This run uses the IHP SG13G2 PDK with a modified .lib file. The gates' delay, capacitance and power values were changed, so the results differ from those of the original IHP SG13G2. The other PDK files (.lef, .gds, wire RC) are unchanged.

<file path="src/rtl/mul6_pkg.sv">
// Shared widths and FSM encoding for the 6x6 shift-and-add multiplier controller.
package mul6_pkg;

  localparam int MUL6_W     = 6;
  localparam int MUL6_P_W   = 12;
  localparam int MUL6_CNT_W = 3;
  localparam int MUL6_ITER  = 6;

  typedef enum logic [1:0] {
    ST_IDLE = 2'd0,
    ST_CALC = 2'd1,
    ST_DONE = 2'd2
  } mul6_state_t;

endpackage

</file>
<file path="src/rtl/cla6.sv">
// 6-bit carry-lookahead adder: every carry is a flat sum of generate/propagate products.
module cla6 (
  input  logic [5:0] a,
  input  logic [5:0] b,
  input  logic       ci,
  output logic [5:0] sum,
  output logic       co
);

  logic [5:0] g;
  logic [5:0] p;
  logic [6:0] c;

  assign g    = a & b;
  assign p    = a ^ b;
  assign c[0] = ci;

  for (genvar gi = 0; gi < 6; gi++) begin : g_carry
    logic carry_n;
    logic term;

    // c[gi+1] = ci&p[gi:0] | OR_j ( g[j] & p[gi:j+1] )
    always_comb begin
      carry_n = ci;
      term    = 1'b0;
      for (int k = 0; k <= gi; k++) carry_n = carry_n & p[k];
      for (int j = 0; j <= gi; j++) begin
        term = g[j];
        for (int k = j + 1; k <= gi; k++) term = term & p[k];
        carry_n = carry_n | term;
      end
    end

    assign c[gi+1] = carry_n;
  end

  assign sum = p ^ c[5:0];
  assign co  = c[6];

endmodule

</file>
<file path="src/rtl/mul6_ctrl.sv">
// Sequential 6x6 unsigned shift-and-add multiplier on a shared cla6 adder.
// Optional build macro MUL6_ZERO_SKIP_EN: zero operands finish one cycle after the start.
module mul6_ctrl
  import mul6_pkg::*;
(
  input  logic                clk,
  input  logic                reset_n,
  input  logic                op_start,
  input  logic [MUL6_W-1:0]   op_a,
  input  logic [MUL6_W-1:0]   op_b,
  output logic                op_busy,
  output logic                op_done,
  output logic [MUL6_P_W-1:0] result
);

  mul6_state_t           state_reg;
  mul6_state_t           state_next;
  logic [MUL6_W-1:0]     mcand_reg;
  logic [MUL6_W-1:0]     acc_hi_reg;
  logic [MUL6_W-1:0]     acc_lo_reg;
  logic [MUL6_CNT_W-1:0] cnt_reg;

  logic [MUL6_W-1:0] add_sum;
  logic              add_co;
  logic              start_ok;
  logic              start_zero;
  logic              last_iter;

  cla6 u_cla6 (
    .a   (acc_hi_reg),
    .b   (mcand_reg),
    .ci  (1'b0),
    .sum (add_sum),
    .co  (add_co)
  );

  // Starts are only honoured while not iterating.
  assign start_ok  = op_start && (state_reg != ST_CALC);
  assign last_iter = (cnt_reg == MUL6_CNT_W'(MUL6_ITER - 1));

`ifdef MUL6_ZERO_SKIP_EN
  assign start_zero = (op_a == '0) || (op_b == '0);
`else
  assign start_zero = 1'b0;
`endif

  always_ff @(posedge clk or negedge reset_n) begin
    if (!reset_n) state_reg <= ST_IDLE;
    else          state_reg <= state_next;
  end

  always_comb begin
    state_next = state_reg;
    case (state_reg)
      ST_IDLE,
      ST_DONE: begin
        if (op_start) state_next = start_zero ? ST_DONE : ST_CALC;
        else          state_next = ST_IDLE;
      end
      ST_CALC: if (last_iter) state_next = ST_DONE;
      default: state_next = ST_IDLE;
    endcase
  end

  always_comb begin
    op_busy = 1'b0;
    op_done = 1'b0;
    case (state_reg)
      ST_CALC: op_busy = 1'b1;
      ST_DONE: op_done = 1'b1;
      default: ;
    endcase
  end

  always_ff @(posedge clk or negedge reset_n) begin
    if (!reset_n) begin
      mcand_reg  <= '0;
      acc_hi_reg <= '0;
      acc_lo_reg <= '0;
      cnt_reg    <= '0;
    end else if (state_reg == ST_CALC) begin
      // Adder carry-out shifts in at the top, so bit 11 never overflows.
      if (acc_lo_reg[0]) {acc_hi_reg, acc_lo_reg} <= {add_co, add_sum, acc_lo_reg[MUL6_W-1:1]};
      else               {acc_hi_reg, acc_lo_reg} <= {1'b0, acc_hi_reg, acc_lo_reg[MUL6_W-1:1]};
      cnt_reg <= cnt_reg + 1'b1;
    end else if (start_ok) begin
      mcand_reg  <= op_a;
      acc_hi_reg <= '0;
      acc_lo_reg <= start_zero ? '0 : op_b;
      cnt_reg    <= '0;
    end
  end

  assign result = {acc_hi_reg, acc_lo_reg};

endmodule

</file>
<file path="config.mk">
export PLATFORM = ihp-sg13g2
export DESIGN_NAME = mul6_ctrl
export DESIGN_NICKNAME = d
export VERILOG_FILES = /design/src/rtl/mul6_pkg.sv /design/src/rtl/cla6.sv /design/src/rtl/mul6_ctrl.sv
export SDC_FILE = /design/constraint.sdc
export NUM_CORES = 1
export LEC_CHECK = 0
export ABC_CLOCK_PERIOD_IN_PS = 1600
export BUFFER_PORTS_ARGS = -buffer_cell sg13g2_buf_4
export CORE_MARGIN = 35
export CORE_UTILIZATION = 32
export DETAILED_ROUTE_END_ITERATION = 8
export LIB_FILES = /design/modified/sg13g2_stdcell_typ_1p20V_25C.lib
export PLACE_DENSITY = 0.58
export SETUP_SLACK_MARGIN = 0.2
export SLEW_MARGIN = 15
export SYNTH_ARGS = -nofsm -noshare
export SYNTH_HDL_FRONTEND = slang
export SYNTH_HIERARCHICAL = 1
export SYNTH_SLANG_ARGS = --single-unit
</file>
<file path="constraint.sdc">
create_clock -name clk -period 1.6 [get_ports clk]
set_input_delay 0.24 -clock clk [delete_from_list [all_inputs] [get_ports clk]]
set_output_delay 0.24 -clock clk [all_outputs]
set_load 0.01 [all_outputs]
</file>
<file path="ihp-sg13g2_excerpts/config.mk">
# Excerpt of ihp-sg13g2/config.mk
# The design's config.mk overrides what is set with ?=.
export DONT_USE_CELLS += \
sg13g2_lgcp_1 \
sg13g2_sighold \
sg13g2_slgcp_1 \
sg13g2_dfrbp_2
export MIN_ROUTING_LAYER    ?= Metal2
export MAX_ROUTING_LAYER    ?= Metal5
</file>
<file path="ihp-sg13g2_excerpts/tech.lef">
# Excerpt of ihp-sg13g2/lef/sg13g2_tech.lef
LAYER Metal1
  TYPE ROUTING ;
  DIRECTION HORIZONTAL ;
  PITCH 0.42 ;
  WIDTH 0.16 ;
END Metal1
LAYER Metal2
  TYPE ROUTING ;
  DIRECTION VERTICAL ;
  PITCH 0.48 ;
  WIDTH 0.20 ;
END Metal2
LAYER Metal3
  TYPE ROUTING ;
  DIRECTION HORIZONTAL ;
  PITCH 0.42 ;
  WIDTH 0.20 ;
END Metal3
LAYER Metal4
  TYPE ROUTING ;
  DIRECTION VERTICAL ;
  PITCH 0.48 ;
  WIDTH 0.20 ;
END Metal4
LAYER Metal5
  TYPE ROUTING ;
  DIRECTION HORIZONTAL ;
  PITCH 0.42 ;
  WIDTH 0.20 ;
END Metal5
# Excerpt of ihp-sg13g2/lef/sg13g2_stdcell.lef
SITE CoreSite
  CLASS CORE ;
  SIZE 0.48 BY 3.78 ;
END CoreSite
</file>
<file path="ihp-sg13g2_excerpts/setRC.tcl">
# Excerpt of ihp-sg13g2/setRC.tcl
# Resistance in kohm and capacitance in pF, per um of wire. Final timing uses extracted values instead.
set_layer_rc -layer Metal2 -resistance 2.53519E-03 -capacitance 1.69121E-04
set_layer_rc -layer Metal3 -resistance 1.54329E-03 -capacitance 1.82832E-04
set_layer_rc -layer Metal4 -resistance 6.31424E-04 -capacitance 1.66454E-04
set_layer_rc -layer Metal5 -resistance 6.84051E-04 -capacitance 8.57431E-05
set_wire_rc -signal -resistance 2.07259E-03 -capacitance 1.73072E-04
set_wire_rc -clock -resistance 2.48603E-03 -capacitance 1.44812E-04
</file>
<file path="ihp-sg13g2_excerpts/modified/cells.lib">
/* modified .lib: these are not the original PDK's values */
/* An excerpt, not the whole library; the values are the modified ones that the flow read. It holds,
   for a selection of cell families, the type with the most total area after synthesis of the first
   run. Some cells of the worst setup path after synthesis of the first run are included. Some of
   that path's arcs have their delay table, with only the index points near the path's slews and
   loads. Further tables are examples, with their first few index points only. Other cells,
   attributes and tables are omitted. */
/* /design/modified/sg13g2_stdcell_typ_1p20V_25C.lib (modified) */
library (sg13g2_stdcell_typ_1p20V_25C) {
  delay_model : table_lookup;
  capacitive_load_unit (1,pf);
  leakage_power_unit : "1pW";
  time_unit : "1ns";
  voltage_unit : "1V";
  input_threshold_pct_fall : 50;
  input_threshold_pct_rise : 50;
  nom_voltage : 1.2;
  output_threshold_pct_fall : 50;
  output_threshold_pct_rise : 50;
  slew_lower_threshold_pct_fall : 20;
  slew_lower_threshold_pct_rise : 20;
  slew_upper_threshold_pct_fall : 80;
  slew_upper_threshold_pct_rise : 80;
  power_lut_template (POWER_7x7ds1) {
    variable_1 : input_transition_time;
    variable_2 : total_output_net_capacitance;
  }
  lu_table_template (TIMING_DELAY_7x7ds1) {
    variable_1 : input_net_transition;
    variable_2 : total_output_net_capacitance;
  }
  power_lut_template (passive_POWER_7x1ds1) {
    variable_1 : input_transition_time;
  }
  cell (sg13g2_a21oi_1) {
    area : 9.072;
    cell_leakage_power : 152.254;
    pin (Y) {
      direction : "output";
      function : "!((A1*A2)+B1)";
      timing () {
        related_pin : "A2";
        timing_sense : negative_unate;
        timing_type : combinational;
        cell_fall (TIMING_DELAY_7x7ds1) {
          index_1 ("0.0966, 0.174");
          index_2 ("0.001, 0.0234");
          values ( \
            "0.0884807, 0.214211", \
            "0.111576, 0.253666" \
          );
        }
      }
      internal_power () {
        related_pin : "B1";
        rise_power (POWER_7x7ds1) {
          index_1 ("0.0186, 0.0966, 0.174");
          index_2 ("0.001, 0.0234");
          values ( \
            "0.00191816, 0.00230087", \
            "0.00186732, 0.00208801", \
            "0.00199903, 0.00202253" \
          );
        }
      }
    }
    pin (A1) {
      direction : "input";
      capacitance : 0.00295364;
    }
    pin (A2) {
      direction : "input";
      capacitance : 0.0029885;
    }
    pin (B1) {
      direction : "input";
      capacitance : 0.00282072;
    }
  }
  cell (sg13g2_a21oi_2) {
    area : 14.5152;
    pin (Y) {
      direction : "output";
      function : "!((A1*A2)+B1)";
      timing () {
        related_pin : "A2";
        timing_sense : negative_unate;
        timing_type : combinational;
        cell_fall (TIMING_DELAY_7x7ds1) {
          index_1 ("0.174, 0.3294");
          index_2 ("0.001, 0.0468, 0.078");
          values ( \
            "0.105697, 0.253248, 0.335383", \
            "0.135774, 0.318261, 0.409925" \
          );
        }
      }
    }
    pin (A1) {
      direction : "input";
      capacitance : 0.00569678;
    }
    pin (A2) {
      direction : "input";
      capacitance : 0.00595867;
    }
    pin (B1) {
      direction : "input";
      capacitance : 0.00552731;
    }
  }
  cell (sg13g2_and2_1) {
    area : 9.072;
    cell_leakage_power : 83.9421;
    pin (X) {
      direction : "output";
      function : "(A*B)";
      timing () {
        related_pin : "A";
        timing_sense : positive_unate;
        timing_type : combinational;
        cell_rise (TIMING_DELAY_7x7ds1) {
          index_1 ("0.0186, 0.0966, 0.174");
          index_2 ("0.001, 0.0234");
          values ( \
            "0.0835348, 0.170203", \
            "0.124094, 0.211989", \
            "0.15071, 0.239646" \
          );
        }
      }
    }
    pin (A) {
      direction : "input";
      capacitance : 0.00246628;
    }
    pin (B) {
      direction : "input";
      capacitance : 0.00246004;
    }
  }
  cell (sg13g2_buf_8) {
    area : 23.5872;
    cell_leakage_power : 561.079;
    pin (X) {
      direction : "output";
      function : "A";
      timing () {
        related_pin : "A";
        timing_sense : positive_unate;
        timing_type : combinational;
        cell_rise (TIMING_DELAY_7x7ds1) {
          index_1 ("0.0186, 0.0966, 0.174");
          index_2 ("0.001, 0.1872, 0.312");
          values ( \
            "0.106154, 0.244551, 0.327898", \
            "0.177989, 0.318621, 0.401685", \
            "0.224724, 0.369086, 0.451972" \
          );
        }
      }
    }
    pin (A) {
      direction : "input";
      capacitance : 0.00830881;
    }
  }
  cell (sg13g2_dfrbpq_1) {
    area : 48.9888;
    cell_leakage_power : 490.095;
    pin (Q) {
      direction : "output";
      function : "IQ";
      timing () {
        related_pin : "CLK";
        timing_sense : non_unate;
        timing_type : rising_edge;
        cell_rise (TIMING_DELAY_7x7ds1) {
          index_1 ("0.0186, 0.0966");
          index_2 ("0.0234, 0.039, 0.0648");
          values ( \
            "0.376645, 0.450282, 0.572461", \
            "0.441493, 0.515328, 0.636898" \
          );
        }
      }
    }
    pin (CLK) {
      direction : "input";
      capacitance : 0.00379446;
      internal_power () {
        rise_power (passive_POWER_7x1ds1) {
          index_1 ("0.0186, 0.0966, 0.174");
          values ( \
            "0.0108259, 0.0104473, 0.0104732" \
          );
        }
      }
    }
    pin (D) {
      direction : "input";
      capacitance : 0.00194488;
    }
    pin (RESET_B) {
      direction : "input";
      capacitance : 0.00696872;
    }
    ff (IQ,IQN) {
      clear : "RESET_B'";
      clocked_on : "CLK";
      next_state : "D";
    }
  }
  cell (sg13g2_inv_8) {
    area : 18.144;
    cell_leakage_power : 584.411;
    pin (Y) {
      direction : "output";
      function : "!(A)";
      timing () {
        related_pin : "A";
        timing_sense : negative_unate;
        timing_type : combinational;
        cell_rise (TIMING_DELAY_7x7ds1) {
          index_1 ("0.0186, 0.0966, 0.174");
          index_2 ("0.001, 0.1872, 0.312");
          values ( \
            "0.0205779, 0.106631, 0.161381", \
            "0.0378625, 0.160039, 0.217003", \
            "0.0461202, 0.202435, 0.266016" \
          );
        }
      }
    }
    pin (A) {
      direction : "input";
      capacitance : 0.0298594;
    }
  }
  cell (sg13g2_mux2_1) {
    area : 18.144;
    cell_leakage_power : 177.364;
    pin (X) {
      direction : "output";
      function : "(!S*A0)+(S*A1)";
      timing () {
        related_pin : "A0";
        timing_sense : positive_unate;
        timing_type : combinational;
        cell_rise (TIMING_DELAY_7x7ds1) {
          index_1 ("0.0186, 0.0966");
          index_2 ("0.001, 0.0234");
          values ( \
            "0.080873, 0.153164", \
            "0.117227, 0.189858" \
          );
        }
      }
    }
    pin (A0) {
      direction : "input";
      capacitance : 0.00364252;
    }
    pin (A1) {
      direction : "input";
      capacitance : 0.00377884;
    }
    pin (S) {
      direction : "input";
      capacitance : 0.00661591;
    }
  }
  cell (sg13g2_nand2_1) {
    area : 7.2576;
    cell_leakage_power : 103.182;
    pin (Y) {
      direction : "output";
      function : "!(A*B)";
      timing () {
        related_pin : "A";
        timing_sense : negative_unate;
        timing_type : combinational;
        cell_rise (TIMING_DELAY_7x7ds1) {
          index_1 ("0.0186, 0.0966, 0.174");
          index_2 ("0.001, 0.0234");
          values ( \
            "0.0229452, 0.0877289", \
            "0.0441427, 0.130808", \
            "0.0547211, 0.164941" \
          );
        }
      }
    }
    pin (A) {
      direction : "input";
      capacitance : 0.00305909;
    }
    pin (B) {
      direction : "input";
      capacitance : 0.00315681;
    }
  }
  cell (sg13g2_nor2_2) {
    area : 10.8864;
    pin (Y) {
      direction : "output";
      function : "!(A+B)";
      timing () {
        related_pin : "A";
        timing_sense : negative_unate;
        timing_type : combinational;
        cell_fall (TIMING_DELAY_7x7ds1) {
          index_1 ("0.174, 0.3294");
          index_2 ("0.001, 0.0234");
          values ( \
            "0.0839082, 0.159318", \
            "0.109252, 0.213516" \
          );
        }
      }
    }
    pin (A) {
      direction : "input";
      capacitance : 0.00818268;
    }
    pin (B) {
      direction : "input";
      capacitance : 0.00790209;
    }
  }
  cell (sg13g2_nor2b_1) {
    area : 9.072;
    cell_leakage_power : 134.166;
    pin (Y) {
      direction : "output";
      function : "!(A+!B_N)";
    }
    pin (A) {
      direction : "input";
      capacitance : 0.00412211;
    }
    pin (B_N) {
      direction : "input";
      capacitance : 0.00319496;
    }
  }
  cell (sg13g2_nor3_2) {
    area : 16.3296;
    pin (Y) {
      direction : "output";
      function : "!(A+B+C)";
      timing () {
        related_pin : "A";
        timing_sense : negative_unate;
        timing_type : combinational;
        cell_rise (TIMING_DELAY_7x7ds1) {
          index_1 ("0.0186, 0.0966, 0.174");
          index_2 ("0.001, 0.0468");
          values ( \
            "0.0928611, 0.365102", \
            "0.126204, 0.401488", \
            "0.146001, 0.430399" \
          );
        }
      }
    }
    pin (A) {
      direction : "input";
      capacitance : 0.00812116;
    }
    pin (B) {
      direction : "input";
      capacitance : 0.00811004;
    }
    pin (C) {
      direction : "input";
      capacitance : 0.00785631;
    }
  }
  cell (sg13g2_o21ai_1) {
    area : 9.072;
    cell_leakage_power : 101.312;
    pin (Y) {
      direction : "output";
      function : "!((A1+A2)*B1)";
      timing () {
        related_pin : "A2";
        timing_sense : negative_unate;
        timing_type : combinational;
        cell_rise (TIMING_DELAY_7x7ds1) {
          index_1 ("0.0186, 0.0966, 0.174");
          index_2 ("0.001, 0.0234");
          values ( \
            "0.0760289, 0.281273", \
            "0.114267, 0.32759", \
            "0.141105, 0.372834" \
          );
        }
      }
      internal_power () {
        related_pin : "B1";
        rise_power (POWER_7x7ds1) {
          index_1 ("0.0186, 0.0966");
          index_2 ("0.001, 0.0234, 0.039");
          values ( \
            "0.00210589, 0.0027445, 0.00273502", \
            "0.00191518, 0.002451, 0.00249946" \
          );
        }
      }
    }
    pin (A1) {
      direction : "input";
      capacitance : 0.00337155;
    }
    pin (A2) {
      direction : "input";
      capacitance : 0.0033406;
    }
    pin (B1) {
      direction : "input";
      capacitance : 0.00320963;
    }
  }
  cell (sg13g2_or2_1) {
    area : 9.072;
    cell_leakage_power : 113.746;
    pin (X) {
      direction : "output";
      function : "(A+B)";
      timing () {
        related_pin : "A";
        timing_sense : positive_unate;
        timing_type : combinational;
        cell_rise (TIMING_DELAY_7x7ds1) {
          index_1 ("0.0186, 0.0966");
          index_2 ("0.001, 0.0234, 0.039");
          values ( \
            "0.0822954, 0.178618, 0.24203", \
            "0.136554, 0.233641, 0.29713" \
          );
        }
      }
    }
    pin (A) {
      direction : "input";
      capacitance : 0.00274031;
    }
    pin (B) {
      direction : "input";
      capacitance : 0.0025498;
    }
  }
  cell (sg13g2_tielo) {
    area : 7.2576;
    cell_leakage_power : 52.6417;
    pin (L_LO) {
      direction : "output";
      function : "0";
    }
  }
  cell (sg13g2_xnor2_1) {
    area : 14.5152;
    cell_leakage_power : 144.128;
    pin (Y) {
      direction : "output";
      function : "!(A^B)";
      timing () {
        related_pin : "A";
        timing_sense : non_unate;
        timing_type : combinational;
        cell_rise (TIMING_DELAY_7x7ds1) {
          index_1 ("0.0186, 0.0966, 0.174");
          index_2 ("0.001, 0.0234");
          values ( \
            "0.0897536, 0.307585", \
            "0.135197, 0.360662", \
            "0.163428, 0.406506" \
          );
        }
      }
    }
    pin (A) {
      direction : "input";
      capacitance : 0.00640884;
    }
    pin (B) {
      direction : "input";
      capacitance : 0.00580067;
    }
  }
}
</file>
The following results are with the modified .lib, not the original.
# The excerpt's cells in the synthesized netlist of the first run
# cell_type count area_um2
set synth_cell_usage {}
lappend synth_cell_usage {dfrbpq_1 23 1126.7}
lappend synth_cell_usage {o21ai_1 19 172.4}
lappend synth_cell_usage {a21oi_1 16 145.2}
lappend synth_cell_usage {mux2_1 8 145.2}
lappend synth_cell_usage {buf_8 5 117.9}
lappend synth_cell_usage {xnor2_1 8 116.1}
lappend synth_cell_usage {nand2_1 10 72.6}
lappend synth_cell_usage {and2_1 7 63.5}
lappend synth_cell_usage {nor2b_1 7 63.5}
lappend synth_cell_usage {a21oi_2 3 43.5}
lappend synth_cell_usage {nor3_2 2 32.7}
lappend synth_cell_usage {inv_8 1 18.1}
lappend synth_cell_usage {nor2_2 1 10.9}
lappend synth_cell_usage {or2_1 1 9.1}
lappend synth_cell_usage {tielo 1 7.3}
lappend synth_cell_usage {{other types (12)} 34 357.3}
lappend synth_cell_usage {{all cells} 146 2501.9}

# Worst setup path after synthesis of the first run, arc by arc
# OpenSTA, ideal clock, no wires.
dict set report synth_path_start {
  kind {reg2reg}
  launch_clock_arrival_ns 0.0000
}
# cell_type pins edge_in_out in_slew_ns output_load_pF cell_delay_ns
set synth_path_arcs {}
lappend synth_path_arcs {dfrbpq_1 {CLK to Q} {rise to rise} 0.0000 0.0423 0.4504}
lappend synth_path_arcs {nor2_2 {A to Y} {rise to fall} 0.3040 0.0082 0.1372}
lappend synth_path_arcs {nor3_2 {A to Y} {fall to rise} 0.0956 0.0144 0.2064}
lappend synth_path_arcs {a21oi_2 {B1 to Y} {rise to fall} 0.1797 0.0095 0.0854}
lappend synth_path_arcs {o21ai_1 {A2 to Y} {fall to rise} 0.1126 0.0125 0.2312}
lappend synth_path_arcs {a21oi_2 {A2 to Y} {rise to fall} 0.2154 0.0064 0.1321}
lappend synth_path_arcs {xnor2_1 {A to Y} {fall to rise} 0.0749 0.0030 0.1428}
lappend synth_path_arcs {a21oi_1 {A2 to Y} {rise to fall} 0.1310 0.0032 0.1115}
lappend synth_path_arcs {o21ai_1 {A2 to Y} {fall to rise} 0.0767 0.0019 0.1133}
dict set report synth_path_end {
  arrival_ns 1.6104
  required_ns 1.3678
  slack_ns -0.2426
}

The following results are with the modified .lib, not the original.
==> run metrics, run 1 <==
Hold Crit Depth 2; total CTS buffers 5; Post-DRT Antenna Nets 0; Die Height 158.4 µm; Final Hold Vio Count 0; clock power share 10.1%; Static Leak 240.5 nW; Post-synth top flop dfrbpq_1; Crit Path Max Fanout 4; maximum VDD drop 0.007084 V; antenna violations before repair 0; Peak Freq 544.6 MHz; Int Pwr 2.353 mW; Net Sw Frac 29.04%; final core utilization 48.49%; Clock transition at path regs 0.10 ns; Least-Margin Pin Slew 0.2912 ns; final setup fails 8; YS warnings 4; hold_buf cts 0; P per Cell Area 931.0 nW/µm²; # IOs 29; Routability Congestion 0.5110; failing checks negative setup slack; #FFs+latches synth 23; CP endpoint kind flop; total power draw 3.316 mW; Seq pwr share 38.0%; Max-slew headroom 88.39%; routed via count 1235; most frequent CP cell a21oi_2; Syn Inst Count 146; Post-Layout Cell Count 225; die area 25100 µm²; post-synthesis cell type count 27; final wirelength 5360 µm; Worst setup SP type flop; RSZ-0062 raised after global routing true; TritonRoute pass-1 iters 4; minimum clock period 1.836 ns; Metal2 WL 2815 µm; crit path DAT 2.03 ns; # fillers 437; WP data required 1.79 ns; drc violations 0; Wirelength per Cell 23.82 µm; Ant. Diodes 0; FF+latch area 1150 µm²; reg2reg end acc_hi_reg[3]; Reg2Reg Setup Slack -0.24 ns; top cell type's share of synthesized area 45.03%; final cycle utilization of the critical path 114.8%; combinational power share 51.9%; Metal4 Routed Length 68 µm; synth top area cells dfrbpq_1, o21ai_1, a21oi_1; Starting Density 34.07%; Hold Path End mcand_reg[0]; Remaining Overflow, GRT 0; area of the multi-input gates 1203 µm²; Clock Tree Buf Depth 2; CP peak stage delay 0.40 ns; IO buf count 28; most frequent cell after synthesis dfrbpq_1; clk root buf buf_4; row cnt 22; CP max stage cell dfrbpq_2; top post-synthesis cells by count dfrbpq_1, o21ai_1, a21oi_1; DRT iter0 DRCs 43; dominant cell type by area after synthesis dfrbpq_1; nets 239; first-pass GRT wire length 8337 µm; pin count of the biggest net entering global routing 9; status complete, but fails checks; worst hold path type input pin to flop; dpl cells 201; Avg Vias per Cell 5.489; Net Switching 0.9628 mW; pins over their fanout limit 0; share of cells above drive strength 1 34.67%; P&R area growth vs syn 42.35%; Mapped Area 2502 µm²; Max-Cap Viols 0; routed length on Metal3 2476 µm; Global Route Usage Sum 2.903%; die width 158.4 µm; htree depth 2; HP Start op_a[0]; R2R cell count 8; n_taps 0; final worst slack -0.2362 ns; pre-CTS setup slack -0.1470 ns; number of global-route vias before repair 1295; core area 7345 µm²; TritonCTS clock tree built; RR Startpoint acc_hi_reg[0]; crit path cell chain a21oi_2 > nor3_2 > a21oi_2 > o21ai_1 > a21oi_2 > xnor2_1 > a21oi_1 > o21ai_1; hpwl dp 4103 µm; worst-skew pair later-pin latency 0.42 ns; Final Max Slew Viols 0; crit path kind flop to flop; clock sink count 23; Layout Skew 0.008248 ns; sequential area share after synthesis 45.03%; synthesized area per cell 17.14 µm²
-- cell type report --
cell class / instances / area share (%)
Sequential cell: 23 / 32.30
Timing Repair Buffer: 74 / 29.24
Clock buffer: 7 / 2.445
Clock inverter: 1 / 0.1528
Inverter: 5 / 1.274
Tie cell: 4 / 0.8151
Multi-Input combinational cell: 111 / 33.77
-- cells by family (layout without fill, tap and decap cells) --
logic type / Yosys count / count (layout) / share of synthesized area (%)
muxes: 9 / 9 / 6.599
DFF: 23 / 23 / 45.03
and+or+nand+nor: 44 / 44 / 15.95
AOI/OAI and AO/OA: 46 / 46 / 18.27
other: 1 / 4 / 0.2901
buffers and inverters: 11 / 87 / 6.889
xor gates and xnor gates: 12 / 12 / 6.962
-- layer usage --
layer | part of all wire, % | global-route usage [%]
Metal5 | 0 | 0
Metal4 | 1.3 | 0
Metal3 | 46 | 4.969
Metal2 | 53 | 6.822
-- power by group through the flow --
| stage | sequential (mW) | combinational (mW) | clock (mW) |
|---|---|---|---|
| 5_1_grt | 1.28 | 1.86 | 0.362 |
| 4_1_cts | 1.26 | 1.58 | 0.341 |
| 3_3_place_gp | 1.27 | 1.26 | 0 |
| 2_1_floorplan | 1.30 | 0.807 | 0 |
| 6_report | 1.26 | 1.72 | 0.335 |
| 3_5_place_dp | 1.28 | 1.27 | 0 |
-- through the flow --
| step | setup TNS [ns] | cell area, µm² | hold slack (ns) |
|---|---|---|---|
| 2_1_floorplan | -0.1555 | 2537 | 0.4049 |
| 3_3_place_gp | -0.3436 | 3090 | 0.4740 |
| 3_5_place_dp | -0.3838 | 3090 | 0.4768 |
| 4_1_cts | -0.8356 | 3458 | 0.05259 |
| 5_1_grt | -1.908 | 3562 | 0.02800 |
| 6_report | -1.015 | 3562 | 0.07097 |
-- how the worst max path moves through the flow --
| stage | from | to | slack (ns) | cells after the start |
|---|---|---|---|---|
| CTS | mcand_reg[0] | acc_hi_reg[3] | -0.22 | 8 |
| finish | acc_hi_reg[0] | acc_hi_reg[3] | -0.24 | 8 |
| global route | mcand_reg[1] | acc_hi_reg[3] | -0.35 | 8 |
| floorplan | acc_hi_reg[0] | acc_hi_reg[3] | -0.10 | 8 |
| global placement | acc_hi_reg[1] | acc_hi_reg[3] | -0.20 | 8 |
| detailed placement | mcand_reg[0] | acc_hi_reg[3] | -0.15 | 8 |
-- worst max-delay path, delay by kind of cell, from the launching register on --
kind                      cells  cell delay (ns)
AOI/OAI and AO/OA             6             0.80
DFF                           1             0.40
and+or+nand+nor               1             0.24
xor gates and xnor gates      1             0.16
-- cells in the final DEF, fill, tap and decap left out --
| cell | n |
|---|---|
| dfrbpq_1 | 10 |
| nor2_2 | 1 |
| buf_16 | 2 |
| a21oi_2 | 3 |
| xor2_1 | 4 |
| inv_1 | 4 |
| or2_1 | 1 |
| nand2b_1 | 3 |
| inv_4 | 1 |
| buf_2 | 8 |
| a21oi_1 | 16 |
| nand2b_2 | 1 |
| dfrbpq_2 | 13 |
| mux2_2 | 1 |
| a22oi_1 | 3 |
| buf_4 | 26 |
| buf_1 | 29 |
| nor2b_2 | 1 |
| and2_1 | 7 |
| inv_8 | 1 |
| tielo | 4 |
| mux2_1 | 8 |
| nand3_1 | 8 |
| o21ai_1 | 19 |
| nor2_1 | 3 |
| xnor2_1 | 8 |
| nor3_2 | 2 |
| nor2b_1 | 6 |
| nand2_2 | 2 |
| buf_8 | 16 |
| nand2_1 | 9 |
| a21o_1 | 5 |
-- what timing repair did --
action,CTS,global route
setup buffers,13,3
resized for setup,24,13
pin swaps,5,10
setup endpoints to repair,16,32
hold endpoints to repair,0,0
No activity file was read; power rests on OpenSTA's default activity.
==> run 2: changes to the inputs <==
--- a/config.mk
+++ b/config.mk
@@ -5,6 +5,7 @@
 export SDC_FILE = /design/constraint.sdc
 export NUM_CORES = 1
 export LEC_CHECK = 0
+export ABC_AREA = 1
 export ABC_CLOCK_PERIOD_IN_PS = 1600
 export BUFFER_PORTS_ARGS = -buffer_cell sg13g2_buf_4
 export CORE_MARGIN = 35
The following results are with the modified .lib, not the original.
==> run metrics, run 2 <==
IO buf count 28; final wirelength 4910 µm; combinational power share 50.2%; most frequent cell after synthesis nand2_1; Final Hold Vio Count 0; total CTS buffers 5; Mapped Area 2506 µm²; Metal2 Use GR 7.061%; Hold Path End acc_lo_reg[0]; Compound-Gate Fraction of Synth Area 6.372%; Remaining Overflow, GRT 0; global route hottest layer Metal2; final cycle utilization of the critical path 102.3%; placed cell area 2930 µm²; maximum VDD drop 0.009930 V; Int Pwr 2.205 mW; Syn Inst Count 169; die area 25120 µm²; RSZ-0062 raised after global routing true; core area 7345 µm²; reg2reg end acc_lo_reg[5]; # IOs 29; Post-synth top flop dfrbpq_1; clk root buf buf_4; routed via count 1123; YS warnings 4; dominant cell type by area after synthesis dfrbpq_1; final worst slack -0.03727 ns; Clock transition at path regs 0.10 ns; Net Sw Frac 30.33%; area of the multi-input gates 1087 µm²; FF+latch area 1145 µm²; HP Start op_b[0]; drc violations 0; CP endpoint kind output pin; minimum clock period 1.637 ns; Hold Crit Depth 3; post-synthesis mux area share 0%; Clock Tree Buf Depth 2; Ant. Diodes 0; Routability Congestion 0.4853; Static Leak 253.8 nW; P&R area growth vs syn 32.80%; top post-synthesis cells by count nand2_1, nand3_1, dfrbpq_1; hold_buf cts 0; largest family of logic cells by synthesized area simple AND/OR/NAND/NOR gates; Post-DRT Antenna Nets 0; Global Route Usage Sum 2.614%; top cell type's share of synthesized area 44.97%; Die Height 158.5 µm; die width 158.5 µm; Layout Skew 0.006031 ns; worst hold path type input pin to flop; n_taps 0; antenna violations before repair 0; Max-slew headroom 89.20%; fin area 3328 µm²; Worst setup SP type flop; nets 244; Final Max Slew Viols 0; P per Cell Area 951.0 nW/µm²; Metal4 usage 0%; TritonCTS clock tree built; number of global-route vias before repair 1179; post-synthesis cell type count 21; RR Startpoint acc_hi_reg[0]; Reg2Reg Setup Slack 0.02 ns; htree depth 2; total power draw 3.165 mW; failing checks negative setup slack; DRT iter0 DRCs 19; TritonRoute pass-1 iters 4; Crit Path Max Fanout 3; Peak Freq 610.8 MHz; sequential area share after synthesis 44.97%; Least-Margin Pin Slew 0.2707 ns; simple-gate share of the synthesized area 30.92%; pin count of the biggest net entering global routing 9; Seq pwr share 39.7%; crit path DAT 1.40 ns; Starting Density 34.12%; most frequent cells in the layout nand2_1, buf_4, nand3_1, nand2_2, buf_1; Metal3 Use GR 3.750%; WP data required 1.36 ns; synth top area cells dfrbpq_1, nand2_1, nand3_1; share of cells above drive strength 1 37.12%; crit path kind flop to output pin; R2R cell count 12; XOR/XNOR Fraction of Synth Area 4.634%; row cnt 22; hpwl dp 3733 µm; commonest non-fill, non-tap cell in the layout nand2_1; Wirelength per Cell 21.44 µm; first-pass GRT wire length 7387 µm; clock sink count 23; #FFs+latches synth 23; pins over their fanout limit 0; Max-Cap Viols 0; Net Switching 0.9597 mW; worst-skew pair later-pin latency 0.42 ns; final setup fails 1; status complete, but fails checks; final core utilization 45.31%; synthesized area per cell 14.83 µm²; Avg Vias per Cell 4.904; # fillers 451; clock power share 10.0%
[run 2: cell count changes after synthesis, sizes merged, moves of 9 or more]
cell,delta
nand2,+43
inv,+19
a21oi,-18
nand3,+18
mux2,-9
[run 2: logic make-up (layout without fill, tap and decap cells)]
logic type                count (synthesis)  after routing
DFF                                      23             23
AOI/OAI and AO/OA                        17             17
and+or+nand+nor                          91             91
other                                     1              2
buffers and inverters                    29             88
xor gates and xnor gates                  8              8
[run 2: area by class of cell]
cell class                      instances  share of cell area [%]
Clock buffer                            6                   2.399
Tie cell                                2                  0.4362
Multi-Input combinational cell        116                   32.66
Sequential cell                        23                   34.41
Clock inverter                          1                  0.1636
Timing Repair Buffer                   57                   24.75
Inverter                               24                   5.180
[run 2: power groups by stage]
stage                     registers [mW]  clock network (mW)  logic (mW)
after floorplan                     1.26                   0       0.905
after global placement              1.27                   0        1.27
after detailed placement            1.27                   0        1.27
after CTS                           1.25               0.328        1.39
after global routing                1.27               0.348        1.75
final                               1.26               0.318        1.59
[run 2: stage by stage]
step                hold slack, ns  setup WS, ns  setup TNS, ns  std cells
floorplan                   0.3991        0.1624              0        170
global placement            0.4733       0.02999              0        206
detailed placement          0.4795       0.05391              0        206
CTS                        0.06738       0.01612              0        218
global route               0.04871       -0.1336        -0.4668        229
finish                     0.08036      -0.03727       -0.03727        229
[run 2: per-layer routing]
| metal | wire length (µm) | up-vias |
|---|---|---|
| Metal1 | - | 666 |
| Metal2 | 2958 | 453 |
| Metal3 | 1924 | 4 |
| Metal4 | 27 | 0 |
| Metal5 | 0 | - |
[run 2: timing repair]
item / in CTS / in global routing
resized for setup: 15 / 22
setup endpoints to repair: 9 / 25
pin swaps: 4 / 6
setup buffers: 5 / 11
hold endpoints to repair: 0 / 0
[run 2: how the worst max path moves through the flow]
stage | slack [ns] | from | to | cells after the start
2_1_floorplan | 0.16 | acc_hi_reg[0] | acc_hi_reg[3] | 12
6_report | -0.04 | acc_hi_reg[0] | result[6] | 3
3_3_place_gp | 0.03 | acc_hi_reg[2] | acc_hi_reg[3] | 9
4_1_cts | 0.02 | acc_hi_reg[0] | acc_hi_reg[3] | 12
3_5_place_dp | 0.05 | acc_hi_reg[1] | acc_hi_reg[3] | 9
5_1_grt | -0.13 | acc_hi_reg[0] | result[6] | 3
[run 2: worst max-delay path, cell delays in order, from the launching register on]
cell and delay, ns:
dfrbpq_2 0.41, buf_1 0.22, buf_8 0.20, buf_8 0.15
==> run 3: changes to the inputs <==
--- a/config.mk
+++ b/config.mk
@@ -10,6 +10,7 @@
 export BUFFER_PORTS_ARGS = -buffer_cell sg13g2_buf_4
 export CORE_MARGIN = 35
 export CORE_UTILIZATION = 32
+export CTS_BUF_LIST = sg13g2_buf_2
 export DETAILED_ROUTE_END_ITERATION = 8
 export LIB_FILES = /design/modified/sg13g2_stdcell_typ_1p20V_25C.lib
 export PLACE_DENSITY = 0.58
The following results are with the modified .lib, not the original.
==> run metrics, run 3 (same netlist as run 2, synthesis figures left out) <==
Peak Freq 624.7 MHz; hpwl dp 3733 µm; Metal4 Routed Length 57 µm; maximum VDD drop 0.007373 V; P&R area growth vs syn 42.43%; share of cells above drive strength 1 36.99%; worst hold path type input pin to flop; delay-heaviest family, CP flip-flops; Static Leak 242.6 nW; Least-Margin Pin Slew 0.2771 ns; routed length on Metal3 1912 µm; drc violations 0; Remaining Overflow, GRT 0; status complete, but fails checks; Layout Skew 0.01751 ns; placed cell area 2930 µm²; Max-Cap Viols 0; CP max stage cell dfrbpq_2; antenna violations before repair 0; crit path kind flop to output pin; Final Max Slew Viols 0; Worst setup SP type flop; Net Sw Frac 29.67%; Metal2 WL 3215 µm; Fin Hold WS 0.04939 ns; TritonRoute pass-1 iters 4; P per Cell Area 920.7 nW/µm²; Crit Path Max Fanout 2; clock sink count 23; row cnt 22; clk root buf buf_2; htree depth 2; Avg Vias per Cell 4.972; Post-DRT Antenna Nets 0; TritonCTS clock tree built; pins over their fanout limit 0; final setup fails 1; Int Pwr 2.311 mW; Buf/Inv on CP 4; # IOs 29; routed via count 1223; fin area 3569 µm²; core area 7345 µm²; final cycle utilization of the critical path 100.0%; clock power share 7.6%; die area 25120 µm²; nets 261; Max-slew headroom 88.95%; Wirelength per Cell 21.08 µm; pin count of the biggest net entering global routing 9; # fillers 447; crit path DAT 1.36 ns; Starting Density 34.12%; Global Route Usage Sum 2.663%; Ant. Diodes 0; Net Switching 0.9748 mW; Seq pwr share 38.1%; number of global-route vias before repair 1201; final wirelength 5185 µm; RSZ-0062 raised after global routing true; total CTS buffers 5; Clock transition at path regs 0.15 ns; final worst slack -0.0006697 ns; CP peak stage delay 0.40 ns; DRT iter0 DRCs 41; IO buf count 28; Die Height 158.5 µm; Clock Tree Buf Depth 2; first-pass GRT wire length 7560 µm; crit path cell chain inv_2 > nand2_2 > inv_8 > buf_16 > buf_8; combinational power share 54.3%; Final Hold Vio Count 0; most frequent cells in the layout nand2_1, nand3_1, buf_1, buf_4, nand2_2; CP endpoint kind output pin; die width 158.5 µm; minimum clock period 1.601 ns; failing checks negative setup slack; n_taps 0; WP data required 1.36 ns; worst-skew pair later-pin latency 0.45 ns; Routability Congestion 0.4853; commonest non-fill, non-tap cell in the layout nand2_1
-- run 3: cell count changes in the layout (fill, tap and decap cells not counted), sizes merged --
cell         change
dlygate4sd3      +8
buf              +9
-- run 3: routing by layer --
metal   vias to the layer above  global-route usage (%)  part of all wire [%]
Metal3                        8                   3.723                    37
Metal4                        0                       0                   1.1
Metal5                        -                       0                     0
Metal1                      700                       -                     -
Metal2                      515                   7.317                    62
-- run 3: worst paths after layout --
| path | from | endpoint | slack, ns | depth (start not counted) |
|---|---|---|---|---|
| worst max-delay path | state_reg[1] | op_busy | -0.0007 | 5 |
| worst min-delay path | op_a[2] | mcand_reg[2] | 0.05 | 3 |
| worst max register to register | acc_hi_reg[0] | acc_hi_reg[3] | 0.03 | 12 |
| worst min register to register | mcand_reg[1] | mcand_reg[1] | 0.53 | 2 |
| max in group asynchronous | reset_n | mcand_reg[1] | 1.07 | 2 |
| min in group asynchronous | reset_n | mcand_reg[3] | 0.24 | 1 |
-- run 3: layout make-up --
class | instances | area (µm²) | share of cell area [%]
clock buffers | 6 | 54.43 | 1.525
clock inverters | 1 | 5.443 | 0.1525
inverters | 24 | 170.6 | 4.779
multi-input cells | 116 | 1076 | 30.15
flip-flops and latches | 23 | 1156 | 32.38
tie cells | 2 | 14.52 | 0.4067
repair buffers | 74 | 1092 | 30.61
-- run 3: power by group through the flow --
stage	clock [mW]	combinational, mW	sequential (mW)
finish	0.249	1.79	1.25
global route	0.279	1.95	1.27
CTS	0.259	1.52	1.25
detailed placement	0	1.27	1.27
global placement	0	1.27	1.27
floorplan	0	0.905	1.26
-- run 3: worst min-delay path: cells and delay by family --
kind / cells / cell delay (ns)
compound gates: 1 / 0.08
buf+inv: 2 / 0.15
-- run 3: metrics by stage --
| step | cells | utilization, % | TNS, ns | power (mW) | worst slack, ns |
|---|---|---|---|---|---|
| floorplan | 170 | - | 0 | 2.166 | 0.1624 |
| global placement | 206 | 39.90 | 0 | 2.536 | 0.02999 |
| detailed placement | 206 | 39.90 | 0 | 2.542 | 0.05391 |
| CTS | 227 | 43.92 | 0 | 3.023 | 0.005879 |
| global route | 246 | 48.59 | -0.4152 | 3.496 | -0.1116 |
| finish | 246 | 48.59 | -0.0006697 | 3.286 | -0.0006697 |
-- run 3: repair_timing --
item / in CTS / in global routing
setup endpoints to repair: 18 / 33
pin swaps: 6 / 5
cloned: 0 / 0
hold endpoints to repair: 1 / 7
gates resized for setup: 25 / 22
hold buffers: 1 / 7
setup buffers: 13 / 12
